Note: the PDK is modified. The flow below ran on ASAP7 with modified .lib files, in which the cells' delays, pin capacitances and power were randomly rescaled. The results are therefore not those of the original ASAP7. The other PDK files (.lef, .gds, wire RC) are unchanged.

===== src/rtl/time_set_ctrl_pkg.sv =====
// Shared types and constants for the time-setting front end: FSM states,
// BCD time layout, field/button indices and the power-on default time.
package time_set_ctrl_pkg;

    typedef enum logic [2:0] {
        ST_IDLE      = 3'd0,
        ST_EDIT_HOUR = 3'd1,
        ST_EDIT_MIN  = 3'd2,
        ST_EDIT_SEC  = 3'd3,
        ST_COMMIT    = 3'd4
    } state_t;

    typedef struct packed {
        logic [3:0] shi;
        logic [3:0] ge;
    } bcd2_t;

    typedef struct packed {
        bcd2_t hour;
        bcd2_t min;
        bcd2_t sec;
    } hms_t;

    // Field index doubles as the pair position inside blink_mask.
    localparam int FIELD_SEC  = 0;
    localparam int FIELD_MIN  = 1;
    localparam int FIELD_HOUR = 2;

    localparam int BTN_MODE = 0;
    localparam int BTN_INC  = 1;

    localparam hms_t  DEFAULT_TIME = 24'h12_00_00;
    localparam bcd2_t HOUR_MAX     = 8'h23;
    localparam bcd2_t MINSEC_MAX   = 8'h59;

endpackage


===== src/rtl/time_set_ctrl_if.sv =====
// Time bus between time_set_ctrl and the running clock / display logic:
// current time in, committed set time, commit strobe and edit status out.
interface time_set_ctrl_if;
    logic [3:0] cur_sec_ge;
    logic [3:0] cur_sec_shi;
    logic [3:0] cur_min_ge;
    logic [3:0] cur_min_shi;
    logic [3:0] cur_hour_ge;
    logic [3:0] cur_hour_shi;
    logic [3:0] set_sec_ge;
    logic [3:0] set_sec_shi;
    logic [3:0] set_min_ge;
    logic [3:0] set_min_shi;
    logic [3:0] set_hour_ge;
    logic [3:0] set_hour_shi;
    logic       set_time_finish;
    logic       edit_active;
    logic [5:0] blink_mask;

    modport slave (
        input  cur_sec_ge, cur_sec_shi, cur_min_ge, cur_min_shi, cur_hour_ge, cur_hour_shi,
        output set_sec_ge, set_sec_shi, set_min_ge, set_min_shi, set_hour_ge, set_hour_shi,
        output set_time_finish, edit_active, blink_mask
    );

    modport master (
        output cur_sec_ge, cur_sec_shi, cur_min_ge, cur_min_shi, cur_hour_ge, cur_hour_shi,
        input  set_sec_ge, set_sec_shi, set_min_ge, set_min_shi, set_hour_ge, set_hour_shi,
        input  set_time_finish, edit_active, blink_mask
    );
endinterface


===== src/rtl/time_set_ctrl_btn_debounce.sv =====
// Push-button conditioner: 2-FF synchroniser, stability counter, and a
// one-cycle pulse when the accepted level rises.
module time_set_ctrl_btn_debounce #(
    parameter int DEB_CYCLES = 500_000
) (
    input  logic clk,
    input  logic rst_n,
    input  logic btn,
    output logic press
);
    localparam int CW = $clog2(DEB_CYCLES + 1);

    logic          sync1_reg;
    logic          sync2_reg;
    logic          level_reg;
    logic [CW-1:0] cnt_reg;

    always_ff @(posedge clk or negedge rst_n) begin
        if (!rst_n) begin
            sync1_reg <= 1'b0;
            sync2_reg <= 1'b0;
            level_reg <= 1'b0;
            cnt_reg   <= '0;
            press     <= 1'b0;
        end else begin
            sync1_reg <= btn;
            sync2_reg <= sync1_reg;
            press     <= 1'b0;
            // Any cycle agreeing with the accepted level restarts the count.
            if (sync2_reg != level_reg) begin
                if (cnt_reg == CW'(DEB_CYCLES - 1)) begin
                    level_reg <= sync2_reg;
                    cnt_reg   <= '0;
                    press     <= sync2_reg;
                end else begin
                    cnt_reg <= cnt_reg + 1'b1;
                end
            end else begin
                cnt_reg <= '0;
            end
        end
    end
endmodule


===== src/rtl/time_set_ctrl.sv =====
// Button-driven hour/minute/second editor: debounced MODE/INC walk the fields,
// a final MODE commits the edited time with a one-cycle strobe.
module time_set_ctrl
    import time_set_ctrl_pkg::*;
#(
    parameter int DEB_CYCLES   = 500_000,
    parameter int BLINK_CYCLES = 12_500_000,
    parameter int TIMEOUT      = 500_000_000
) (
    input  logic           clk,
    input  logic           rst_n,
    input  logic           btn_mode,
    input  logic           btn_inc,
    time_set_ctrl_if.slave tsc
);
    localparam int BW = $clog2(BLINK_CYCLES + 1);
    localparam int TW = $clog2(TIMEOUT + 1);

    logic [1:0]    btn_raw;
    logic [1:0]    btn_evt;
    logic          mode_evt;
    logic          inc_evt;
    logic          is_edit;
    logic          timeout_hit;
    hms_t          cur_time;
    hms_t          edit_reg;
    hms_t          set_reg;
    state_t        state_reg;
    logic          finish_reg;
    logic          phase_reg;
    logic [BW-1:0] blink_cnt_reg;
    logic [TW-1:0] to_cnt_reg;
    logic [5:0]    blink_mask_next;

    function automatic bcd2_t bcd_inc(input bcd2_t v, input bcd2_t top);
        bcd2_t r;
        if (v == top) begin
            r = '0;
        end else if (v.ge == 4'd9) begin
            r.shi = v.shi + 4'd1;
            r.ge  = 4'd0;
        end else begin
            r.shi = v.shi;
            r.ge  = v.ge + 4'd1;
        end
        return r;
    endfunction

    assign btn_raw[BTN_MODE] = btn_mode;
    assign btn_raw[BTN_INC]  = btn_inc;

    genvar gi;
    generate
        for (gi = 0; gi < 2; gi++) begin : g_btn
            time_set_ctrl_btn_debounce #(
                .DEB_CYCLES(DEB_CYCLES)
            ) u_deb (
                .clk  (clk),
                .rst_n(rst_n),
                .btn  (btn_raw[gi]),
                .press(btn_evt[gi])
            );
        end
    endgenerate

    assign mode_evt = btn_evt[BTN_MODE];
    assign inc_evt  = btn_evt[BTN_INC];
    assign cur_time = {tsc.cur_hour_shi, tsc.cur_hour_ge, tsc.cur_min_shi,
                       tsc.cur_min_ge, tsc.cur_sec_shi, tsc.cur_sec_ge};

    assign is_edit = (state_reg == ST_EDIT_HOUR) || (state_reg == ST_EDIT_MIN) ||
                     (state_reg == ST_EDIT_SEC);
    assign timeout_hit = is_edit && !mode_evt && !inc_evt &&
                         (to_cnt_reg == TW'(TIMEOUT - 1));

    always_ff @(posedge clk or negedge rst_n) begin
        if (!rst_n) begin
            state_reg     <= ST_IDLE;
            edit_reg      <= DEFAULT_TIME;
            set_reg       <= DEFAULT_TIME;
            finish_reg    <= 1'b0;
            phase_reg     <= 1'b0;
            blink_cnt_reg <= '0;
            to_cnt_reg    <= '0;
        end else begin
            finish_reg <= 1'b0;

            case (state_reg)
                ST_IDLE: begin
                    if (mode_evt) begin
                        edit_reg  <= cur_time;
                        state_reg <= ST_EDIT_HOUR;
                    end
                end
                ST_EDIT_HOUR: begin
                    if (mode_evt)         state_reg     <= ST_EDIT_MIN;
                    else if (inc_evt)     edit_reg.hour <= bcd_inc(edit_reg.hour, HOUR_MAX);
                    else if (timeout_hit) state_reg     <= ST_IDLE;
                end
                ST_EDIT_MIN: begin
                    if (mode_evt)         state_reg    <= ST_EDIT_SEC;
                    else if (inc_evt)     edit_reg.min <= bcd_inc(edit_reg.min, MINSEC_MAX);
                    else if (timeout_hit) state_reg    <= ST_IDLE;
                end
                ST_EDIT_SEC: begin
                    // Commit is registered here so set_* and the strobe appear together.
                    if (mode_evt) begin
                        state_reg  <= ST_COMMIT;
                        set_reg    <= edit_reg;
                        finish_reg <= 1'b1;
                    end else if (inc_evt) begin
                        edit_reg.sec <= bcd_inc(edit_reg.sec, MINSEC_MAX);
                    end else if (timeout_hit) begin
                        state_reg <= ST_IDLE;
                    end
                end
                ST_COMMIT: state_reg <= ST_IDLE;
                default:   state_reg <= ST_IDLE;
            endcase

            if (is_edit && !mode_evt && !inc_evt && !timeout_hit) begin
                to_cnt_reg <= to_cnt_reg + 1'b1;
            end else begin
                to_cnt_reg <= '0;
            end

            // A field change (mode) or leaving edit restarts the blink from the lit phase.
            if (is_edit && !mode_evt && !timeout_hit) begin
                if (blink_cnt_reg == BW'(BLINK_CYCLES - 1)) begin
                    blink_cnt_reg <= '0;
                    phase_reg     <= ~phase_reg;
                end else begin
                    blink_cnt_reg <= blink_cnt_reg + 1'b1;
                end
            end else begin
                blink_cnt_reg <= '0;
                phase_reg     <= 1'b0;
            end
        end
    end

    always_comb begin
        blink_mask_next = 6'b000000;
        if (phase_reg) begin
            case (state_reg)
                ST_EDIT_HOUR: blink_mask_next[2*FIELD_HOUR +: 2] = 2'b11;
                ST_EDIT_MIN:  blink_mask_next[2*FIELD_MIN  +: 2] = 2'b11;
                ST_EDIT_SEC:  blink_mask_next[2*FIELD_SEC  +: 2] = 2'b11;
                default:      blink_mask_next = 6'b000000;
            endcase
        end
    end

    assign tsc.set_hour_shi    = set_reg.hour.shi;
    assign tsc.set_hour_ge     = set_reg.hour.ge;
    assign tsc.set_min_shi     = set_reg.min.shi;
    assign tsc.set_min_ge      = set_reg.min.ge;
    assign tsc.set_sec_shi     = set_reg.sec.shi;
    assign tsc.set_sec_ge      = set_reg.sec.ge;
    assign tsc.set_time_finish = finish_reg;
    assign tsc.edit_active     = is_edit;
    assign tsc.blink_mask      = blink_mask_next;
endmodule


===== src/flat_wrapper.sv =====
// flat-port wrapper written by rule: the top's interface ports become plain ports
module time_set_ctrl_flat import time_set_ctrl_pkg::*;
#(
    parameter int DEB_CYCLES   = 500_000,
    parameter int BLINK_CYCLES = 12_500_000,
    parameter int TIMEOUT      = 500_000_000
)
  (clk, rst_n, btn_mode, btn_inc, tsc_cur_sec_ge, tsc_cur_sec_shi, tsc_cur_min_ge, tsc_cur_min_shi, tsc_cur_hour_ge, tsc_cur_hour_shi, tsc_set_sec_ge, tsc_set_sec_shi, tsc_set_min_ge, tsc_set_min_shi, tsc_set_hour_ge, tsc_set_hour_shi, tsc_set_time_finish, tsc_edit_active, tsc_blink_mask);
  time_set_ctrl_if tsc_i ();
  input  logic clk;
  input  logic rst_n;
  input  logic btn_mode;
  input  logic btn_inc;
  input wire logic [$bits(tsc_i.cur_sec_ge)-1:0] tsc_cur_sec_ge;
  input wire logic [$bits(tsc_i.cur_sec_shi)-1:0] tsc_cur_sec_shi;
  input wire logic [$bits(tsc_i.cur_min_ge)-1:0] tsc_cur_min_ge;
  input wire logic [$bits(tsc_i.cur_min_shi)-1:0] tsc_cur_min_shi;
  input wire logic [$bits(tsc_i.cur_hour_ge)-1:0] tsc_cur_hour_ge;
  input wire logic [$bits(tsc_i.cur_hour_shi)-1:0] tsc_cur_hour_shi;
  output wire logic [$bits(tsc_i.set_sec_ge)-1:0] tsc_set_sec_ge;
  output wire logic [$bits(tsc_i.set_sec_shi)-1:0] tsc_set_sec_shi;
  output wire logic [$bits(tsc_i.set_min_ge)-1:0] tsc_set_min_ge;
  output wire logic [$bits(tsc_i.set_min_shi)-1:0] tsc_set_min_shi;
  output wire logic [$bits(tsc_i.set_hour_ge)-1:0] tsc_set_hour_ge;
  output wire logic [$bits(tsc_i.set_hour_shi)-1:0] tsc_set_hour_shi;
  output wire logic [$bits(tsc_i.set_time_finish)-1:0] tsc_set_time_finish;
  output wire logic [$bits(tsc_i.edit_active)-1:0] tsc_edit_active;
  output wire logic [$bits(tsc_i.blink_mask)-1:0] tsc_blink_mask;
  assign tsc_i.cur_sec_ge = tsc_cur_sec_ge;
  assign tsc_i.cur_sec_shi = tsc_cur_sec_shi;
  assign tsc_i.cur_min_ge = tsc_cur_min_ge;
  assign tsc_i.cur_min_shi = tsc_cur_min_shi;
  assign tsc_i.cur_hour_ge = tsc_cur_hour_ge;
  assign tsc_i.cur_hour_shi = tsc_cur_hour_shi;
  assign tsc_set_sec_ge = tsc_i.set_sec_ge;
  assign tsc_set_sec_shi = tsc_i.set_sec_shi;
  assign tsc_set_min_ge = tsc_i.set_min_ge;
  assign tsc_set_min_shi = tsc_i.set_min_shi;
  assign tsc_set_hour_ge = tsc_i.set_hour_ge;
  assign tsc_set_hour_shi = tsc_i.set_hour_shi;
  assign tsc_set_time_finish = tsc_i.set_time_finish;
  assign tsc_edit_active = tsc_i.edit_active;
  assign tsc_blink_mask = tsc_i.blink_mask;
  time_set_ctrl #(.DEB_CYCLES(DEB_CYCLES), .BLINK_CYCLES(BLINK_CYCLES), .TIMEOUT(TIMEOUT)) u_core (.clk(clk), .rst_n(rst_n), .btn_mode(btn_mode), .btn_inc(btn_inc), .tsc(tsc_i));
endmodule

===== config.mk =====
export PLATFORM = asap7
export DESIGN_NAME = time_set_ctrl_flat
export DESIGN_NICKNAME = d
export VERILOG_FILES = /design/src/rtl/time_set_ctrl_pkg.sv /design/src/rtl/time_set_ctrl_if.sv /design/src/rtl/time_set_ctrl_btn_debounce.sv /design/src/rtl/time_set_ctrl.sv /design/src/flat_wrapper.sv
export SDC_FILE = /design/constraint.sdc
export NUM_CORES = 1
export LEC_CHECK = 0
export BC_NLDM_LIB_FILES = /design/modified/asap7sc7p5t_AO_RVT_FF_nldm_211120.lib /design/modified/asap7sc7p5t_INVBUF_RVT_FF_nldm_220122.lib /design/modified/asap7sc7p5t_OA_RVT_FF_nldm_211120.lib /design/modified/asap7sc7p5t_SIMPLE_RVT_FF_nldm_211120.lib /design/modified/asap7sc7p5t_SEQ_RVT_FF_nldm_220123.lib
export CAP_MARGIN = 20
export CORE_MARGIN = 1.5
export CORE_UTILIZATION = 40
export CORNER = BC
export CTS_BUF_LIST = BUFx4_ASAP7_75t_R
export CTS_CLUSTER_DIAMETER = 50
export CTS_CLUSTER_SIZE = 40
export DETAILED_ROUTE_END_ITERATION = 12
export DONT_BUFFER_PORTS = 1
export PLACE_DENSITY = 0.65
export SYNTH_ARGS = -nofsm -noshare
export SYNTH_HDL_FRONTEND = slang
export SYNTH_HIERARCHICAL = 1
export SYNTH_MINIMUM_KEEP_SIZE = 0
export SYNTH_SLANG_ARGS = --single-unit

===== constraint.sdc =====
# times in ps, capacitances in fF
create_clock -name clk -period 570 [get_ports clk]
set_input_delay 142.5 -clock clk [delete_from_list [all_inputs] [get_ports clk]]
set_output_delay 142.5 -clock clk [all_outputs]
set_load 5 [all_outputs]

===== asap7_excerpts/config.mk =====
# From asap7/config.mk (excerpt)
# The design's config.mk overrides what is set with ?=.
export DONT_USE_CELLS          = *x1p*_ASAP7* *xp*_ASAP7*
export DONT_USE_CELLS          += SDF* ICG*
export PLACE_DENSITY ?= 0.60
export MIN_ROUTING_LAYER       ?= M2
export MIN_CLK_ROUTING_LAYER   ?= M4
export MAX_ROUTING_LAYER       ?= M7

===== asap7_excerpts/tech.lef =====
# From asap7/lef/asap7_tech_1x_201209.lef (excerpt)
LAYER M1
  TYPE ROUTING ;
  DIRECTION VERTICAL ;
  PITCH 0.036 ;
  WIDTH 0.018 ;
END M1
LAYER M2
  TYPE ROUTING ;
  DIRECTION HORIZONTAL ;
  WIDTH 0.018 ;
  PITCH 0.045 0.036 ;
END M2
LAYER M3
  TYPE ROUTING ;
  DIRECTION VERTICAL ;
  PITCH 0.036 ;
  WIDTH 0.018 ;
END M3
LAYER M4
  TYPE ROUTING ;
  DIRECTION HORIZONTAL ;
  PITCH 0.048 ;
  WIDTH 0.024 ;
END M4
LAYER M5
  TYPE ROUTING ;
  DIRECTION VERTICAL ;
  PITCH 0.048 ;
  WIDTH 0.024 ;
END M5
LAYER M6
  TYPE ROUTING ;
  DIRECTION HORIZONTAL ;
  PITCH 0.064 ;
  WIDTH 0.032 ;
END M6
LAYER M7
  TYPE ROUTING ;
  DIRECTION VERTICAL ;
  PITCH 0.064 ;
  WIDTH 0.032 ;
  TYPE ROUTING ;
  DIRECTION VERTICAL ;
END M7
# From asap7/lef/asap7sc7p5t_28_R_1x_220121a.lef (excerpt)
SITE asap7sc7p5t
  CLASS CORE ;
  SIZE 0.054 BY 0.270 ;
END asap7sc7p5t

===== asap7_excerpts/setRC.tcl =====
# From asap7/setRC.tcl (excerpt)
# kohm/um and fF/um, for estimates until the routed wires are extracted.
set_layer_rc -layer M2 -resistance 4.62311E-02 -capacitance 1.84542E-01
set_layer_rc -layer M3 -resistance 3.63251E-02 -capacitance 1.53955E-01
set_layer_rc -layer M4 -resistance 2.03083E-02 -capacitance 1.89434E-01
set_layer_rc -layer M5 -resistance 1.93005E-02 -capacitance 1.71593E-01
set_layer_rc -layer M6 -resistance 1.18619E-02 -capacitance 1.76146E-01
set_layer_rc -layer M7 -resistance 1.25311E-02 -capacitance 1.47030E-01
set_wire_rc -signal -resistance 3.23151E-02 -capacitance 1.73323E-01
set_wire_rc -clock -resistance 5.13971E-02 -capacitance 1.44549E-01

===== asap7_excerpts/modified/cells.lib =====
/* modified .lib: these are not the original PDK's values */
/* Excerpt of the modified library that the flow read. It holds, for a selection of cell families,
   the type with the most total area after synthesis of run 1. It also covers part of the worst
   setup path after synthesis of run 1. Delay tables are given for some arcs of that path, cut to
   the rows and columns near its slews and loads. Further tables are examples, with their first few
   index points only. Units and nominal conditions, the same in each file, are given once. Other
   cells, attributes and tables are omitted. */
/* /design/modified/asap7sc7p5t_AO_RVT_FF_nldm_211120.lib (modified) */
library (asap7sc7p5t_AO_RVT_FF_nldm_211120) {
  delay_model : table_lookup;
  capacitive_load_unit (1,ff);
  leakage_power_unit : "1pW";
  time_unit : "1ps";
  voltage_unit : "1V";
  nom_voltage : 0.77;
  lu_table_template (delay_template_7x7_x1) {
    variable_1 : input_net_transition;
    variable_2 : total_output_net_capacitance;
  }
  cell (AO21x1_ASAP7_75t_R) {
    area : 0.08748;
    leakage_power () {
      value : 124.663;
    }
    pin (Y) {
      direction : output;
      function : "(A1 * A2) + (B)";
      max_capacitance : 46.08;
      timing () {
        related_pin : "A1";
        timing_sense : positive_unate;
        timing_type : combinational;
        cell_rise (delay_template_7x7_x1) {
          index_1 ("5, 10, 20");
          index_2 ("0.72, 1.44, 2.88");
          values ( \
            "12.4286, 14.7214, 18.8281", \
            "13.3135, 15.6101, 19.7114", \
            "14.7787, 17.1173, 21.2622" \
          );
        }
      }
    }
    pin (A1) {
      direction : input;
      capacitance : 0.551807;
      rise_capacitance : 0.551807;
      fall_capacitance : 0.544321;
    }
    pin (A2) {
      direction : input;
      capacitance : 0.564414;
      rise_capacitance : 0.564414;
      fall_capacitance : 0.564261;
    }
    pin (B) {
      direction : input;
      capacitance : 0.564672;
      rise_capacitance : 0.557868;
      fall_capacitance : 0.564672;
    }
  }
}
/* /design/modified/asap7sc7p5t_INVBUF_RVT_FF_nldm_220122.lib (modified) */
library (asap7sc7p5t_INVBUF_RVT_FF_nldm_211120) {
  lu_table_template (delay_template_7x7_x1) {
    variable_1 : input_net_transition;
    variable_2 : total_output_net_capacitance;
  }
  power_lut_template (power_template_7x7_x1) {
    variable_1 : input_transition_time;
    variable_2 : total_output_net_capacitance;
  }
  cell (BUFx2_ASAP7_75t_R) {
    area : 0.0729;
    leakage_power () {
      value : 151.343;
    }
    pin (Y) {
      direction : output;
      function : "A";
      max_capacitance : 92.16;
      timing () {
        related_pin : "A";
        timing_sense : positive_unate;
        timing_type : combinational;
        cell_fall (delay_template_7x7_x1) {
          index_1 ("5, 10, 20, 40, 80, 160");
          index_2 ("1.44, 2.88, 5.76, 11.52, 23.04");
          values ( \
            "13.3951, 15.6055, 19.421, 26.363, 39.8217", \
            "15.033, 17.2451, 21.0313, 27.9712, 41.4448", \
            "18.1586, 20.3794, 24.1683, 31.066, 44.5322", \
            "22.9131, 25.2633, 29.1814, 36.1697, 49.6531", \
            "29.5341, 32.0679, 36.0939, 43.2757, 56.7233", \
            "38.7051, 41.5085, 45.8997, 53.2235, 66.7106" \
          );
        }
      }
      internal_power () {
        related_pin : "A";
        rise_power (power_template_7x7_x1) {
          index_1 ("5, 10, 20");
          index_2 ("1.44, 2.88");
          values ( \
            "0.16898, 0.176692", \
            "0.163922, 0.170637", \
            "0.159628, 0.164319" \
          );
        }
      }
    }
    pin (A) {
      direction : input;
      capacitance : 0.421241;
      rise_capacitance : 0.421241;
      fall_capacitance : 0.420995;
    }
  }
  cell (INVx1_ASAP7_75t_R) {
    area : 0.04374;
    leakage_power () {
      value : 50.2289;
    }
    pin (Y) {
      direction : output;
      function : "!A";
      max_capacitance : 46.08;
      timing () {
        related_pin : "A";
        timing_sense : negative_unate;
        timing_type : combinational;
        cell_rise (delay_template_7x7_x1) {
          index_1 ("5, 10");
          index_2 ("0.72, 1.44");
          values ( \
            "8.03097, 11.0846", \
            "10.3164, 13.685" \
          );
        }
      }
    }
    pin (A) {
      direction : input;
      capacitance : 0.492276;
      rise_capacitance : 0.492248;
      fall_capacitance : 0.492276;
    }
  }
}
/* /design/modified/asap7sc7p5t_OA_RVT_FF_nldm_211120.lib (modified) */
library (asap7sc7p5t_OA_RVT_FF_nldm_211120) {
  lu_table_template (delay_template_7x7_x1) {
    variable_1 : input_net_transition;
    variable_2 : total_output_net_capacitance;
  }
  cell (OA21x2_ASAP7_75t_R) {
    area : 0.10206;
    leakage_power () {
      value : 171.67;
    }
    pin (Y) {
      direction : output;
      function : "(A1 * B) + (A2 * B)";
      max_capacitance : 92.16;
      timing () {
        related_pin : "A1";
        timing_sense : positive_unate;
        timing_type : combinational;
        cell_rise (delay_template_7x7_x1) {
          index_1 ("5, 10, 20");
          index_2 ("1.44, 2.88");
          values ( \
            "27.2996, 31.7166", \
            "29.8505, 34.2685", \
            "34.7412, 39.1137" \
          );
        }
      }
    }
    pin (A1) {
      direction : input;
      capacitance : 0.408116;
      rise_capacitance : 0.402679;
      fall_capacitance : 0.408116;
    }
    pin (A2) {
      direction : input;
      capacitance : 0.428003;
      rise_capacitance : 0.428003;
      fall_capacitance : 0.427958;
    }
    pin (B) {
      direction : input;
      capacitance : 0.419972;
      rise_capacitance : 0.419972;
      fall_capacitance : 0.415306;
    }
  }
}
/* /design/modified/asap7sc7p5t_SIMPLE_RVT_FF_nldm_211120.lib (modified) */
library (asap7sc7p5t_SIMPLE_RVT_FF_nldm_250407) {
  lu_table_template (delay_template_7x7) {
    variable_1 : input_net_transition;
    variable_2 : total_output_net_capacitance;
  }
  power_lut_template (power_template_7x7) {
    variable_1 : input_transition_time;
    variable_2 : total_output_net_capacitance;
  }
  cell (AND3x1_ASAP7_75t_R) {
    area : 0.08748;
    cell_leakage_power : 74.7995;
    leakage_power () {
      value : 74.7995;
    }
    pin (Y) {
      direction : output;
      function : "(A * B * C)";
      max_capacitance : 46.08;
      timing () {
        related_pin : "A";
        timing_sense : positive_unate;
        timing_type : combinational;
        cell_rise (delay_template_7x7) {
          index_1 ("5, 10");
          index_2 ("0.72, 1.44");
          values ( \
            "17.9585, 20.8772", \
            "19.3902, 22.2927" \
          );
        }
      }
    }
    pin (A) {
      direction : input;
      capacitance : 0.54879;
      rise_capacitance : 0.548034;
      fall_capacitance : 0.54879;
    }
    pin (B) {
      direction : input;
      capacitance : 0.514455;
      rise_capacitance : 0.514455;
      fall_capacitance : 0.505072;
    }
    pin (C) {
      direction : input;
      capacitance : 0.54215;
      rise_capacitance : 0.54215;
      fall_capacitance : 0.532122;
    }
  }
  cell (NAND2x1_ASAP7_75t_R) {
    area : 0.08748;
    cell_leakage_power : 124.139;
    leakage_power () {
      value : 124.139;
    }
    pin (Y) {
      direction : output;
      function : "(!A) + (!B)";
      max_capacitance : 46.08;
      timing () {
        related_pin : "A";
        timing_sense : negative_unate;
        timing_type : combinational;
        cell_rise (delay_template_7x7) {
          index_1 ("10, 20");
          index_2 ("2.88, 5.76");
          values ( \
            "18.0856, 27.1409", \
            "22.1415, 31.2132" \
          );
        }
      }
      internal_power () {
        related_pin : "B";
        rise_power (power_template_7x7) {
          index_1 ("5, 10");
          index_2 ("0.72, 1.44");
          values ( \
            "0.31856, 0.348289", \
            "0.290546, 0.316339" \
          );
        }
      }
    }
    pin (A) {
      direction : input;
      capacitance : 0.927923;
      rise_capacitance : 0.927923;
      fall_capacitance : 0.898967;
    }
    pin (B) {
      direction : input;
      capacitance : 0.929273;
      rise_capacitance : 0.927888;
      fall_capacitance : 0.929273;
    }
  }
  cell (NOR2x1_ASAP7_75t_R) {
    area : 0.08748;
    cell_leakage_power : 51.3776;
    leakage_power () {
      value : 51.3776;
    }
    pin (Y) {
      direction : output;
      function : "(!A * !B)";
      max_capacitance : 46.08;
      timing () {
        related_pin : "B";
        timing_sense : negative_unate;
        timing_type : combinational;
        cell_fall (delay_template_7x7) {
          index_1 ("10, 20, 40");
          index_2 ("1.44, 2.88, 5.76");
          values ( \
            "16.6931, 23.1457, 35.659", \
            "21.0248, 28.723, 41.4208", \
            "26.7111, 36.8136, 52.5395" \
          );
        }
      }
    }
    pin (A) {
      direction : input;
      capacitance : 1.06765;
      rise_capacitance : 1.0317;
      fall_capacitance : 1.06765;
    }
    pin (B) {
      direction : input;
      capacitance : 1.08211;
      rise_capacitance : 1.08211;
      fall_capacitance : 1.08019;
    }
  }
  cell (OR2x2_ASAP7_75t_R) {
    area : 0.08748;
    pin (Y) {
      direction : output;
      function : "(A) + (B)";
      max_capacitance : 92.16;
      timing () {
        related_pin : "B";
        timing_sense : positive_unate;
        timing_type : combinational;
        cell_rise (delay_template_7x7) {
          index_1 ("20, 40");
          index_2 ("1.44, 2.88");
          values ( \
            "32.7875, 37.0984", \
            "39.8971, 44.3243" \
          );
        }
      }
    }
    pin (A) {
      direction : input;
      capacitance : 0.424848;
      rise_capacitance : 0.415518;
      fall_capacitance : 0.424848;
    }
    pin (B) {
      direction : input;
      capacitance : 0.423311;
      rise_capacitance : 0.423311;
      fall_capacitance : 0.422889;
    }
  }
  cell (OR3x1_ASAP7_75t_R) {
    area : 0.08748;
    cell_leakage_power : 136.877;
    leakage_power () {
      value : 136.877;
    }
    pin (Y) {
      direction : output;
      function : "(A) + (B) + (C)";
      max_capacitance : 46.08;
    }
    pin (A) {
      direction : input;
      capacitance : 0.483734;
      rise_capacitance : 0.483734;
      fall_capacitance : 0.482826;
    }
    pin (B) {
      direction : input;
      capacitance : 0.453758;
      rise_capacitance : 0.44508;
      fall_capacitance : 0.453758;
    }
    pin (C) {
      direction : input;
      capacitance : 0.478238;
      rise_capacitance : 0.468541;
      fall_capacitance : 0.478238;
    }
  }
  cell (TIEHIx1_ASAP7_75t_R) {
    area : 0.04374;
    cell_leakage_power : 1.59132;
    leakage_power () {
      value : 1.59132;
    }
    pin (H) {
      direction : output;
      function : "1";
    }
  }
  cell (XOR2x2_ASAP7_75t_R) {
    area : 0.16038;
    cell_leakage_power : 313.863;
    leakage_power () {
      value : 313.863;
    }
    pin (Y) {
      direction : output;
      function : "(A * !B) + (!A * B)";
      max_capacitance : 92.16;
      timing () {
        related_pin : "A";
        timing_sense : non_unate;
        timing_type : combinational;
        cell_rise (delay_template_7x7) {
          index_1 ("5, 10");
          index_2 ("1.44, 2.88");
          values ( \
            "34.5022, 38.3636", \
            "36.6938, 40.5614" \
          );
        }
      }
    }
    pin (A) {
      direction : input;
      capacitance : 0.91616;
      rise_capacitance : 0.845221;
      fall_capacitance : 0.91616;
    }
    pin (B) {
      direction : input;
      capacitance : 0.995201;
      rise_capacitance : 0.995201;
      fall_capacitance : 0.989184;
    }
  }
}
/* /design/modified/asap7sc7p5t_SEQ_RVT_FF_nldm_220123.lib (modified) */
library (asap7sc7p5t_SEQ_RVT_FF_nldm_220123) {
  lu_table_template (delay_template_7x7) {
    variable_1 : input_net_transition;
    variable_2 : total_output_net_capacitance;
  }
  power_lut_template (passive_power_template_7x1) {
    variable_1 : input_transition_time;
  }
  cell (DFFASRHQNx1_ASAP7_75t_R) {
    area : 0.37908;
    leakage_power () {
      value : 228.805;
    }
    pin (QN) {
      direction : output;
      function : "IQN";
      max_capacitance : 46.08;
      timing () {
        related_pin : "CLK";
        timing_sense : non_unate;
        timing_type : rising_edge;
        cell_fall (delay_template_7x7) {
          index_1 ("5, 10, 20");
          index_2 ("0.72, 1.44, 2.88");
          values ( \
            "43.8269, 48.5288, 56.1079", \
            "45.6655, 50.3735, 57.9534", \
            "49.0282, 53.7287, 61.3189" \
          );
        }
      }
    }
    pin (CLK) {
      direction : input;
      capacitance : 0.427679;
      rise_capacitance : 0.427679;
      fall_capacitance : 0.427514;
      internal_power () {
        when : "(!D * !RESETN * !SETN * !QN)";
        rise_power (passive_power_template_7x1) {
          index_1 ("5, 10, 20");
          values ( \
            "0.331155, 0.326363, 0.321722" \
          );
        }
      }
    }
    pin (D) {
      direction : input;
      capacitance : 0.529915;
      rise_capacitance : 0.529915;
      fall_capacitance : 0.527434;
    }
    pin (RESETN) {
      direction : input;
      capacitance : 0.682473;
      rise_capacitance : 0.682473;
      fall_capacitance : 0.680258;
    }
    pin (SETN) {
      direction : input;
      capacitance : 0.989791;
      rise_capacitance : 0.987793;
      fall_capacitance : 0.989791;
    }
    ff (IQN,IQNN) {
      clear : "!SETN";
      clocked_on : "CLK";
      next_state : "!D";
      preset : "!RESETN";
    }
  }
}

(results with the modified .lib)
Word level (Yosys, flattened, before mapping)
Cells that the tools add are included.
{"block": "totals", "register_bits": 152, "in_bits": 28, "output_inout_bits": 32, "elab_cells": 129}
{"block": "op_classes", "addsub": 10, "n_eq_ne": 26, "muxes": 42, "n_bitwise": 1, "n_reduce_logical": 23}
{"cell": "8-bit two-way mux", "n": 12}
{"cell": "19-bit two-way mux", "n": 4}
{"cell": "24-bit two-way mux", "n": 3}
{"cell": "8-bit one-hot mux with 2 select lines", "n": 3}
{"cell": "19-bit by 1-bit adder with 19-bit output, second input constant", "n": 2}
{"cell": "19-bit == test, second input constant", "n": 2}
{"cell": "29-bit by 1-bit adder with 29-bit output, second input constant", "n": 1}
{"cell": "29-bit == test, second input constant", "n": 1}
{"cell": "29-bit two-way mux", "n": 1}
{"cell": "24-bit by 1-bit adder with 24-bit output, second input constant", "n": 1}
{"cell": "4-bit by 1-bit adder with 4-bit output, second input constant", "n": 6}
{"cell": "24-bit == test, second input constant", "n": 1}
{"cell": "3-bit two-way mux", "n": 6}
{"cell": "8-bit by 7-bit == test with 1-bit output, second input constant", "n": 2}
{"cell": "2-bit inequality test, second input constant", "n": 8}
{"cell": "5-bit AND reduction", "n": 3}
{"cell": "4-bit == test, second input constant", "n": 3}
{"cell": "3-bit one-hot mux with 4 select lines", "n": 1}
{"cell": "4-bit AND reduction", "n": 3}
{"cell": "3-bit inequality test, second input constant", "n": 3}
{"cell": "8-bit by 6-bit == test with 1-bit output, second input constant", "n": 1}
{"cell": "1-bit two-way mux", "n": 8}
{"cell": "3-bit by 2-bit == test with 1-bit output, second input constant", "n": 2}
{"cell": "2-bit two-way mux", "n": 3}
{"cell": "other kinds (10)", "n": 22}

Longest topological paths before layout
Gate-level depths: netlist of run 1.
{"block": "depth", "ltp_word": 10, "depth_mapped": 9}

Modules after synthesis
The synthesis of run 1 kept the hierarchy.
{"mod": "time_set_ctrl", "instances": 1, "cells_per_inst": 634, "area_each_um2": 87.947, "seq_area_each_um2": 40.182}
{"mod": "time_set_ctrl_btn_debounce (u_core.g_btn[0].u_deb)", "instances": 1, "cells_per_inst": 117, "area_each_um2": 17.758, "seq_area_each_um2": 8.719}
{"mod": "time_set_ctrl_btn_debounce (u_core.g_btn[1].u_deb)", "instances": 1, "cells_per_inst": 114, "area_each_um2": 17.132, "seq_area_each_um2": 8.719}

Worst setup path after synthesis of run 1
No wires, ideal clock.
{"block": "synth_path", "path_kind": "flip-flop to output port", "start": "reg u_core.state_reg[1]", "end": "out tsc_blink_mask[5]", "arrival_time_ps": 229.4, "required_time_ps": 427.5, "slack_ps": 198.1, "stages_incl_launch_ff": 7, "n_path_buf": 3, "path_cell_list": "DFFASRHQNx1 -> BUFx2 -> NAND2x1 -> OR2x2 -> BUFx2 -> NOR2x1 -> BUFx2"}
{"block": "synth_via", "elab_chain_cells": 3}
{"element": "start: declaration", "line_no": "time_set_ctrl.sv:28", "text": "state_t state_reg;"}
{"element": "start signal: assignment", "line_no": "time_set_ctrl.sv:78", "text": "state_reg <= ST_IDLE;"}
{"element": "start signal: assignment", "line_no": "time_set_ctrl.sv:92", "text": "state_reg <= ST_EDIT_HOUR;"}
{"element": "start signal: assignment", "line_no": "time_set_ctrl.sv:96", "text": "if (mode_evt) state_reg <= ST_EDIT_MIN;"}
{"element": "3-bit by 1-bit == test with 1-bit output", "line_no": "time_set_ctrl.sv:145", "text": "case (state_reg)"}
{"element": "2-bit two-way mux", "line_no": "time_set_ctrl.sv:145"}
{"element": "6-bit two-way mux", "line_no": "time_set_ctrl.sv:144", "text": "if (phase_reg) begin"}
{"element": "end: declaration", "line_no": "flat_wrapper.sv:28", "text": "output wire logic [$bits(tsc_i.blink_mask)-1:0] tsc_blink_mask;"}
Every way passes these cells.

Worst setup path after layout of run 1
{"block": "layout_path", "start": "reg u_core.state_reg[2]", "end": "out tsc_blink_mask[4]"}
Same word-level chain as after synthesis.

The excerpt's cells in the synthesized netlist of run 1
{"lib_cell": "DFFASRHQNx1", "n": 152, "total_area_um2": 57.620}
{"lib_cell": "NAND2x1", "n": 74, "total_area_um2": 6.474}
{"lib_cell": "BUFx2", "n": 79, "total_area_um2": 5.759}
{"lib_cell": "OR3x1", "n": 61, "total_area_um2": 5.336}
{"lib_cell": "AND3x1", "n": 60, "total_area_um2": 5.249}
{"lib_cell": "INVx1", "n": 87, "total_area_um2": 3.805}
{"lib_cell": "OA21x2", "n": 35, "total_area_um2": 3.572}
{"lib_cell": "XOR2x2", "n": 17, "total_area_um2": 2.726}
{"lib_cell": "AO21x1", "n": 22, "total_area_um2": 1.925}
{"lib_cell": "NOR2x1", "n": 21, "total_area_um2": 1.837}
{"lib_cell": "OR2x2", "n": 21, "total_area_um2": 1.837}
{"lib_cell": "TIEHIx1", "n": 3, "total_area_um2": 0.131}
{"lib_cell": "other types (23)", "n": 233, "total_area_um2": 26.565}
{"lib_cell": "all cells", "n": 865, "total_area_um2": 122.836}

Slew, load and delay along the worst setup path after synthesis of run 1
No wires, ideal clock.
{"block": "synth_launch", "path_kind": "flip-flop to output port", "launch_clock_arrival_ps": 0.0}
{"lib_cell": "DFFASRHQNx1", "arc": "CLK->QN", "edges": "rise->fall", "input_transition_ps": 0.0, "load_fF": 0.42, "cell_delay_ps": 40.0, "t_out_ps": 40.0}
{"lib_cell": "BUFx2", "arc": "A->Y", "edges": "fall->fall", "input_transition_ps": 14.9, "load_fF": 6.69, "cell_delay_ps": 23.7, "t_out_ps": 63.7}
{"lib_cell": "NAND2x1", "arc": "A->Y", "edges": "fall->rise", "input_transition_ps": 19.6, "load_fF": 4.08, "cell_delay_ps": 25.8, "t_out_ps": 89.5}
{"lib_cell": "OR2x2", "arc": "B->Y", "edges": "rise->rise", "input_transition_ps": 36.4, "load_fF": 1.35, "cell_delay_ps": 38.3, "t_out_ps": 127.8}
{"lib_cell": "BUFx2", "arc": "A->Y", "edges": "rise->rise", "input_transition_ps": 15.6, "load_fF": 8.50, "cell_delay_ps": 26.0, "t_out_ps": 153.8}
{"lib_cell": "NOR2x1", "arc": "B->Y", "edges": "rise->fall", "input_transition_ps": 28.1, "load_fF": 5.42, "cell_delay_ps": 44.3, "t_out_ps": 198.1}
{"lib_cell": "BUFx2", "arc": "A->Y", "edges": "fall->fall", "input_transition_ps": 58.6, "load_fF": 5.00, "cell_delay_ps": 31.3, "t_out_ps": 229.4}
{"block": "synth_capture", "arrival_time_ps": 229.4, "required_time_ps": 427.5, "slack_ps": 198.1}

(results with the modified .lib)
==> results of run 1 <==
-- layout by cell type, fill, tap and decap left out, drive strengths merged, types with 30 or more instances in the layout --
master,Yosys,layout
AND2,32,32
AND3,63,63
AND4,30,30
DFFASRHQN,152,152
INV,87,97
NAND2,74,74
OA21,35,35
OR3,63,63
OR4,39,39
TIEHI,3,152
-- final timing paths --
| kind | startpoint | depth (start not counted) | end | slack (ps) |
|---|---|---|---|---|
| setup / recovery | u_core/state_reg[2]$_DFFE_PN0P_ | 3 | tsc_blink_mask[4] | 89 |
| hold / removal | u_core/g_btn[1].u_deb/sync1_reg$_DFF_PN0_ | 1 | u_core/g_btn[1].u_deb/sync2_reg$_DFF_PN0_ | 38 |
| setup reg to reg | u_core/to_cnt_reg[5]$_DFF_PN0_ | 5 | u_core/to_cnt_reg[12]$_DFF_PN0_ | 144 |
| hold reg to reg | u_core/g_btn[1].u_deb/sync1_reg$_DFF_PN0_ | 1 | u_core/g_btn[1].u_deb/sync2_reg$_DFF_PN0_ | 38 |
| max in group asynchronous | rst_n | 0 | u_core/edit_reg[20]$_DFFE_PN1P_ | 369 |
| min in group asynchronous | rst_n | 0 | u_core/tsc.set_min_ge[0]$_DFFE_PN0P_ | 69 |
-- stage by stage --
step / util / instances / hold WS (ps) / power, mW / area [sq um]
after global routing: 0.434 / 1089 / 40.2 / 0.492 / 131
after detailed placement: 0.419 / 1057 / 38.8 / 0.254 / 127
after floorplan: - / 1014 / 38.5 / 0.253 / 129
after CTS: 0.434 / 1089 / 38.8 / 0.477 / 131
final: 0.434 / 1089 / 38.4 / 0.474 / 131
after global placement: 0.419 / 1057 / 39.5 / 0.253 / 127
-- power by group through the flow --
| stage | combinational, mW | sequential, mW | clock, mW |
|---|---|---|---|
| 3_5_place_dp | 0.0160 | 0.238 | 0 |
| 5_1_grt | 0.0179 | 0.230 | 0.244 |
| 2_1_floorplan | 0.0155 | 0.237 | 0 |
| 3_3_place_gp | 0.0160 | 0.237 | 0 |
| 6_report | 0.0164 | 0.230 | 0.227 |
| 4_1_cts | 0.0161 | 0.230 | 0.231 |
-- worst reg2reg max path, stage delays in order, from the launching register on --
cell         delay [ps]
DFFASRHQNx1          59
OR5x1                76
OR2x2                50
OR3x1                45
OA211x2              83
OA211x2             105
-- logic make-up (layout without fill, tap and decap cells) --
| group | after synthesis | in the layout | share of synthesized area |
|---|---|---|---|
| simple gates | 365 | 365 | 0.277 |
| buf+inv | 174 | 121 | 0.0836 |
| flops | 152 | 152 | 0.469 |
| compound gates | 148 | 148 | 0.139 |
| xor+xnor | 23 | 23 | 0.0300 |
| other cells | 3 | 152 | 0.00107 |
-- cell type report --
class	count	share of cell area
Tap cell	128	0.0284
Timing Repair Buffer	2	0.00133
Clock inverter	15	0.0207
Clock buffer	17	0.0132
Multi-Input combinational cell	536	0.418
Sequential cell	152	0.439
Tie cell	152	0.0507
Inverter	87	0.0290
-- per-layer routing --
layer,global-route usage,vias to the layer above
M3,0.113,355
M7,0,-
M4,0.0171,38
M6,0,0
M1,-,2967
M2,0.150,4529
M5,0.0159,0
==> results.py, run 1 <==
metrics = {
    "setup_path": {
        "arrival_ps": 339,
        "path_cells": "NAND2x1 -> OR2x2 -> NOR2x1",
        "worstSetupEndpointType": "output pin",
        "cpPeakStageDelay_ps": 87,
        "cp_top_family": "simple AND/OR/NAND/NOR gates",
        "cp_max_fo": 15,
        "cp_data_required_time_ps": 428,
        "slowest_stage": "NOR2x1",
        "critPathLaunchType": "register",
        "crit_buf_inv": 0,
        "critPathKind": "reg -> out",
    },
    "logic_synthesis": {
        "ys_async_sr_fraction": 1.00,
        "yosysWarnings": 35,
        "ys_seq_area_frac": 0.469,
        "yosysTopAreaCell": "DFFASRHQNx1",
        "synth-main-ff-cell": "DFFASRHQNx1",
        "ys_types": 35,
        "synth_most_common_cell": "DFFASRHQNx1",
        "syn_area_sq_um": 123,
        "syn_avg_cell_area_sq_um": 0.142,
        "netlist_top_cells_count": "DFFASRHQNx1 (152), INVx1 (87), BUFx2 (79), NAND2x1 (74), OR3x1 (61)",
        "synth_seq_cells": 152,
        "netlist_top_cells_area": "DFFASRHQNx1 (47%), NAND2x1 (5.3%), BUFx2 (4.7%)",
        "syn_inst": 865,
        "synth_top_area_frac": 0.469,
    },
    "place": {
        "place.port_buffers": 0,
        "dp_hpwl_um": 1500,
        "place_ws_ps": 147,
        "place_congestion": 0.532,
    },
    "timing": {
        "setup_violations": 0,
        "worstMarginPinSlew_ps": 371,
        "fmax_ghz": 2.08,
        "fin_setup_tns_ps": 0,
        "timing.final.hold_violations": 0,
        "clock_skew_ps": 4.49,
        "finalCritPeriodShare": 0.845,
        "slew_headroom": -0.160,
        "post-route-min-period_ps": 481,
        "rsz0062_at_grt": "no",
        "finalWorstSetupSlack_ps": 88.6,
        "slew_violations": 70,
    },
    "routing": {
        "vias": 7889,
        "wl_um": 2120,
        "dr_wl_m3_um": 1020,
        "ant_nets": 0,
        "top_layer_used": "M5",
        "wl_m2_um": 903,
        "firstDrtPassIters": 4,
        "via_per_inst": 7.24,
        "wire_per_inst_um": 1.95,
        "wl_m4_um": 152,
        "dr.first_iter.drc_count": 253,
        "route.detailed.drc": 0,
    },
    "finish": {
        "area_growth_syn_to_layout_pct": 6.85,
        "drive_above_1_share": 0.188,
        "nets": 976,
        "largest_register_ffs": 38,
        "fillers": 1522,
        "diodes": 0,
        "multi_input_area_sq_um": 54.8,
        "seqCellArea_sq_um": 57.6,
    },
    "floorplan": {
        "die_y_um": 20.5,
        "boundaryPins": 60,
        "dieArea_sq_um": 421,
        "initial_core_util": 0.406,
        "core_area_sq_um": 302,
        "num_rows": 64,
        "die_x_um": 20.5,
    },
    "clock_network": {
        "cts_setup_buffers": 0,
        "root_buffer": "BUFx4",
        "ctsResizeCount": 0,
        "clk_pin_slew_ps": 20,
        "htreeDepth": 4,
        "cts_tree": "built",
        "cts.path.max_buffers": 2,
        "clock-sinks": 152,
        "clk_latency_ps": 54,
        "holdBufCountCts": 0,
        "numCtsBuffers": 17,
    },
    "power_and_ir_drop": {
        "intPower_mw": 0.312,
        "ir_worst_vdd_v": 0.00106,
        "power_frac_seq": 0.486,
        "p_per_area_nw_per_um2": 3610,
        "comb_power_share": 0.035,
        "swShare": 0.341,
        "p_clk_frac": 0.479,
        "switchingPower_mw": 0.161,
        "power.leakage_nw": 88.0,
    },
    "run": {
        "maxCapViolCount": 0,
    },
    "status": {
        "violations": "slew limit",
        "outcome": "complete, but fails checks",
    },
    "grt": {
        "grt_max_degree": 153,
        "first_global_vias": 6728,
        "grt_usage": 0.0603,
        "gr-total-overflow": 0,
        "grt_pass1_wl_um": 3410,
    },
    "worst_hold_path": {
        "min_path_type": "reg -> reg",
    },
}
Note: power is estimated with default switching activity, not from simulation.
==> run 2, diff against run 1 <==
Clock period 570 ps to 450 ps, I/O delays scaled along.
(results with the modified .lib)
==> results.py, run 2 (synthesis gave the netlist of run 1 again) <==
metrics = {
    "finish": {
        "layout_common_cells": "DFFASRHQNx1 (152), TIEHIx1 (152), INVx1 (87)",
        "nets": 983,
        "multi_input_area_sq_um": 54.8,
        "seqCellArea_sq_um": 57.6,
        "fillers": 1505,
        "largest_register_ffs": 38,
        "area_growth_syn_to_layout_pct": 7.50,
        "drive_above_1_share": 0.194,
        "diodes": 0,
    },
    "timing": {
        "setup_violations": 0,
        "fmax_ghz": 2.45,
        "worstMarginPinSlew_ps": 157,
        "finalWorstSetupSlack_ps": 42.7,
        "slew_violations": 0,
        "timing.final.hold_violations": 0,
        "rsz0062_at_grt": "no",
        "post-route-min-period_ps": 407,
        "slew_headroom": 0.508,
        "finalCritPeriodShare": 0.905,
        "clock_skew_ps": 3.95,
        "fin_setup_tns_ps": 0,
    },
    "worst_hold_path": {
        "min_path_type": "reg -> reg",
        "min_path_cells": 1,
    },
    "floorplan": {
        "num_rows": 64,
        "die_y_um": 20.5,
        "dieArea_sq_um": 421,
        "boundaryPins": 60,
        "initial_core_util": 0.406,
        "die_x_um": 20.5,
        "core_area_sq_um": 302,
    },
    "setup_path": {
        "startpoint": "u_core/state_reg[1]$_DFFE_PN0P_",
        "slowest_stage": "DFFASRHQNx1",
        "r2r-end": "u_core/blink_cnt_reg[22]$_DFF_PN0_",
        "path_cells": "NAND2x1 -> OR2x2 -> NOR2x1 -> BUFx3",
        "cp_data_required_time_ps": 338,
        "crit_buf_inv": 1,
        "arrival_ps": 295,
        "worstReg2RegStart": "u_core/blink_cnt_reg[0]$_DFF_PN0_",
        "rrSetupSlack_ps": 70,
        "cpPeakStageDelay_ps": 79,
        "worstSetupEndpointType": "output pin",
        "critPathLaunchType": "register",
        "worst-path-stages": 4,
        "reg2reg_depth": 6,
        "cp_top_family": "simple AND/OR/NAND/NOR gates",
        "cp_max_fo": 12,
        "critPathKind": "reg -> out",
        "crit_path_end": "tsc_blink_mask[5]",
    },
    "routing": {
        "wl_um": 2110,
        "route.detailed.drc": 0,
        "via_per_inst": 7.24,
        "dr.first_iter.drc_count": 203,
        "vias": 7937,
        "wire_per_inst_um": 1.92,
        "firstDrtPassIters": 4,
        "ant_nets": 0,
    },
    "power_and_ir_drop": {
        "comb_power_share": 0.035,
        "finalPower_mw": 0.596,
        "swShare": 0.339,
        "ir_worst_vdd_v": 0.00165,
        "switchingPower_mw": 0.202,
        "intPower_mw": 0.394,
        "power.leakage_nw": 89.8,
        "p_per_area_nw_per_um2": 4520,
        "p_clk_frac": 0.476,
        "power_frac_seq": 0.489,
    },
    "clock_network": {
        "clock-sinks": 152,
        "cts_tree": "built",
        "htreeDepth": 4,
        "cts.path.max_buffers": 2,
        "cts_setup_buffers": 0,
        "clk_latency_ps": 54,
        "holdBufCountCts": 0,
        "ctsResizeCount": 0,
        "clk_pin_slew_ps": 19,
        "root_buffer": "BUFx4",
        "numCtsBuffers": 17,
    },
    "run": {
        "maxCapViolCount": 0,
    },
    "place": {
        "dp_hpwl_um": 1490,
        "place_congestion": 0.528,
        "place_ws_ps": 74.7,
        "place.port_buffers": 0,
    },
    "grt": {
        "first_global_vias": 6971,
        "grt_usage": 0.0608,
        "grt_pass1_wl_um": 3440,
        "gr-total-overflow": 0,
        "grt_max_degree": 153,
    },
    "status": {
        "outcome": "finished clean",
    },
}
-- run 2: through the flow --
stage	area [sq um]	hold WS, ps	std cells	util
after floorplan	129	38.5	1014	-
after global placement	127	39.2	1064	0.422
after detailed placement	127	39.2	1064	0.422
after CTS	132	37.2	1096	0.437
after global routing	132	36.6	1096	0.437
final	132	38.5	1096	0.437
-- run 2: worst reg2reg max path: stages, from the launching register on --
cell and delay, ps:
DFFASRHQNx1 64, OR5x1 65, BUFx3 21, OR4x1 79, OR3x1 73, XOR2x2 46, AND2x2 16
-- run 2: final cells by class --
cell class              count  area share
tie cells                 152      0.0503
multi-input cells         536       0.415
flip-flops and latches    152       0.436
well taps                 128      0.0283
inverters                  87      0.0288
clock buffers              17      0.0131
repair buffers              9     0.00640
clock inverters            15      0.0215
-- run 2: worst min-delay path by stage --
stage                                              startpoint                                   endpoint  slack (ps)
detailed placement  u_core/g_btn[0].u_deb/sync1_reg$_DFF_PN0_  u_core/g_btn[0].u_deb/sync2_reg$_DFF_PN0_          39
global placement    u_core/g_btn[0].u_deb/sync1_reg$_DFF_PN0_  u_core/g_btn[0].u_deb/sync2_reg$_DFF_PN0_          39
CTS                                                     rst_n      u_core/tsc.set_min_shi[0]$_DFFE_PN0P_          37
finish              u_core/g_btn[0].u_deb/sync1_reg$_DFF_PN0_  u_core/g_btn[0].u_deb/sync2_reg$_DFF_PN0_          39
global route                                          btn_inc  u_core/g_btn[1].u_deb/sync1_reg$_DFF_PN0_          37
floorplan           u_core/g_btn[0].u_deb/sync1_reg$_DFF_PN0_  u_core/g_btn[0].u_deb/sync2_reg$_DFF_PN0_          39
-- run 2: power groups by stage --
| stage | sequential [mW] | clock [mW] | combinational [mW] |
|---|---|---|---|
| 2_1_floorplan | 0.300 | 0 | 0.0196 |
| 3_3_place_gp | 0.301 | 0 | 0.0202 |
| 3_5_place_dp | 0.301 | 0 | 0.0202 |
| 4_1_cts | 0.292 | 0.292 | 0.0203 |
| 5_1_grt | 0.292 | 0.306 | 0.0226 |
| 6_report | 0.292 | 0.284 | 0.0207 |
-- run 2: layer usage --
| layer | routed length [um] | vias to the layer above | part of all wire | global-route usage |
|---|---|---|---|---|
| M4 | 163 | 33 | 0.077 | 0.0228 |
| M3 | 1000 | 329 | 0.48 | 0.113 |
| M2 | 900 | 4594 | 0.43 | 0.149 |
| M5 | 41 | 0 | 0.019 | 0.0143 |
| M7 | 0 | - | 0 | 0 |
| M1 | - | 2981 | - | - |
| M6 | 0 | 0 | 0 | 0 |
==> run 3, diff against run 2 <==
Settings changed: CELL_PAD_IN_SITES_DETAIL_PLACEMENT from default to 0, CELL_PAD_IN_SITES_GLOBAL_PLACEMENT from default to 1, PLACE_DENSITY 0.65 to 0.74.
(results with the modified .lib)
==> results.py, run 3 (synthesis gave the netlist of run 1 again) <==
metrics = {
    "run": {
        "maxCapViolCount": 0,
    },
    "floorplan": {
        "dieArea_sq_um": 421,
        "die_x_um": 20.5,
        "boundaryPins": 60,
        "die_y_um": 20.5,
        "num_rows": 64,
        "core_area_sq_um": 302,
        "initial_core_util": 0.406,
    },
    "routing": {
        "firstDrtPassIters": 3,
        "via_per_inst": 7.25,
        "ant_nets": 0,
        "wl_m2_um": 942,
        "dr.first_iter.drc_count": 232,
        "wl_um": 2170,
        "dr_wl_m3_um": 993,
        "wire_per_inst_um": 1.98,
        "vias": 7938,
        "wl_m4_um": 172,
        "route.detailed.drc": 0,
    },
    "setup_path": {
        "worstReg2RegStart": "u_core/blink_cnt_reg[0]$_DFF_PN0_",
        "crit_buf_inv": 1,
        "r2r-end": "u_core/blink_cnt_reg[22]$_DFF_PN0_",
        "crit_top_cell": "NOR2x1",
        "cp_data_required_time_ps": 338,
        "reg2reg_depth": 6,
        "worstSetupEndpointType": "output pin",
        "slowest_stage": "DFFASRHQNx1",
        "cpPeakStageDelay_ps": 78,
        "arrival_ps": 310,
        "worst-path-stages": 4,
        "critPathKind": "reg -> out",
        "critPathLaunchType": "register",
        "cp_top_family": "simple AND/OR/NAND/NOR gates",
        "cp_max_fo": 14,
        "rrSetupSlack_ps": 70,
        "path_cells": "NOR2x1 -> NAND2x1 -> NOR2x1 -> BUFx3",
    },
    "grt": {
        "gr-total-overflow": 0,
        "grt_usage": 0.0620,
        "grtUsagem4": 0.0216,
        "grt_max_degree": 153,
        "grt_pass1_wl_um": 3500,
        "grt_use_m2": 0.157,
        "m3_usage": 0.110,
        "first_global_vias": 6899,
        "busiest_layer": "M2",
    },
    "power_and_ir_drop": {
        "power.leakage_nw": 89.1,
        "p_per_area_nw_per_um2": 4480,
        "ir_worst_vdd_v": 0.00148,
        "finalPower_mw": 0.587,
    },
    "clock_network": {
        "htreeDepth": 4,
        "cts.path.max_buffers": 2,
        "clk_pin_slew_ps": 20,
        "clock-sinks": 152,
        "cts_setup_buffers": 0,
        "clk_latency_ps": 55,
        "ctsResizeCount": 0,
        "root_buffer": "BUFx4",
        "cts_tree": "built",
        "numCtsBuffers": 17,
        "holdBufCountCts": 0,
    },
    "timing": {
        "worstMarginPinSlew_ps": 224,
        "setup_violations": 0,
        "fmax_ghz": 2.37,
        "post-route-min-period_ps": 423,
        "fin_setup_tns_ps": 0,
        "finalCritPeriodShare": 0.939,
        "slew_violations": 0,
        "slew_headroom": 0.299,
        "timing.final.hold_violations": 0,
        "clock_skew_ps": 5.71,
        "rsz0062_at_grt": "no",
    },
    "finish": {
        "fillers": 1501,
        "diodes": 0,
        "area_growth_syn_to_layout_pct": 6.77,
        "layout_common_cells": "DFFASRHQNx1 (152), TIEHIx1 (152), INVx1 (87)",
        "nets": 982,
        "drive_above_1_share": 0.193,
        "largest_register_ffs": 38,
        "post-route-util": 0.434,
    },
    "worst_hold_path": {
        "hold_end": "u_core/g_btn[0].u_deb/sync2_reg$_DFF_PN0_",
        "min_path_cells": 1,
        "min_path_type": "reg -> reg",
        "hp-start": "u_core/g_btn[0].u_deb/sync1_reg$_DFF_PN0_",
    },
    "status": {
        "outcome": "finished clean",
    },
    "place": {
        "dp_hpwl_um": 1500,
        "place_congestion": 0.543,
        "place.port_buffers": 0,
    },
}
## run 3: cell types whose count changed in the layout (fill, tap and decap cells not counted), sizes merged
| cell | delta |
|---|---|
| CKINVDC | -3 |
| INV | +2 |
## run 3: area by class of cell
type | count | area [sq um] | area share
tie | 152 | 6.65 | 0.0507
clock buffer | 18 | 1.84 | 0.0140
timing repair buffer | 8 | 0.700 | 0.00534
tap | 128 | 3.73 | 0.0285
inverter | 87 | 3.81 | 0.0290
multi-input combinational | 536 | 54.8 | 0.418
sequential | 152 | 57.6 | 0.439
clock inverter | 14 | 1.98 | 0.0151
## run 3: per-layer routing
layer	part of all wire	vias to the layer above
M1	-	2979
M2	0.43	4588
M3	0.46	339
M4	0.079	32
M5	0.026	0
M6	0	0
M7	0	-
## run 3: worst max-delay path by stage
stage	start	slack (ps)	to
2_1_floorplan	u_core/state_reg[1]$_DFFE_PN0P_	108	tsc_blink_mask[5]
3_3_place_gp	u_core/blink_cnt_reg[0]$_DFF_PN0_	79	u_core/blink_cnt_reg[22]$_DFF_PN0_
3_5_place_dp	u_core/blink_cnt_reg[0]$_DFF_PN0_	77	u_core/blink_cnt_reg[22]$_DFF_PN0_
4_1_cts	u_core/state_reg[1]$_DFFE_PN0P_	26	tsc_blink_mask[0]
5_1_grt	u_core/state_reg[1]$_DFFE_PN0P_	8	tsc_blink_mask[1]
6_report	u_core/state_reg[1]$_DFFE_PN0P_	27	tsc_blink_mask[0]
## run 3: metrics by stage
step	cell area [sq um]	setup slack, ps	std cells	hold slack [ps]
floorplan	129	108	1014	38.5
global placement	127	78.8	1063	39.6
detailed placement	127	76.9	1063	39.6
CTS	131	25.8	1095	38.9
global route	131	7.56	1095	35.5
finish	131	27.3	1095	39.5
## run 3: report_power, final
group | total [mW] | switching [mW] | internal (mW) | leakage [nW]
registers | 0.292 | 0.00249 | 0.289 | 18.7
clock network | 0.274 | 0.178 | 0.0968 | 4.09
logic | 0.0208 | 0.0146 | 0.00613 | 66.4
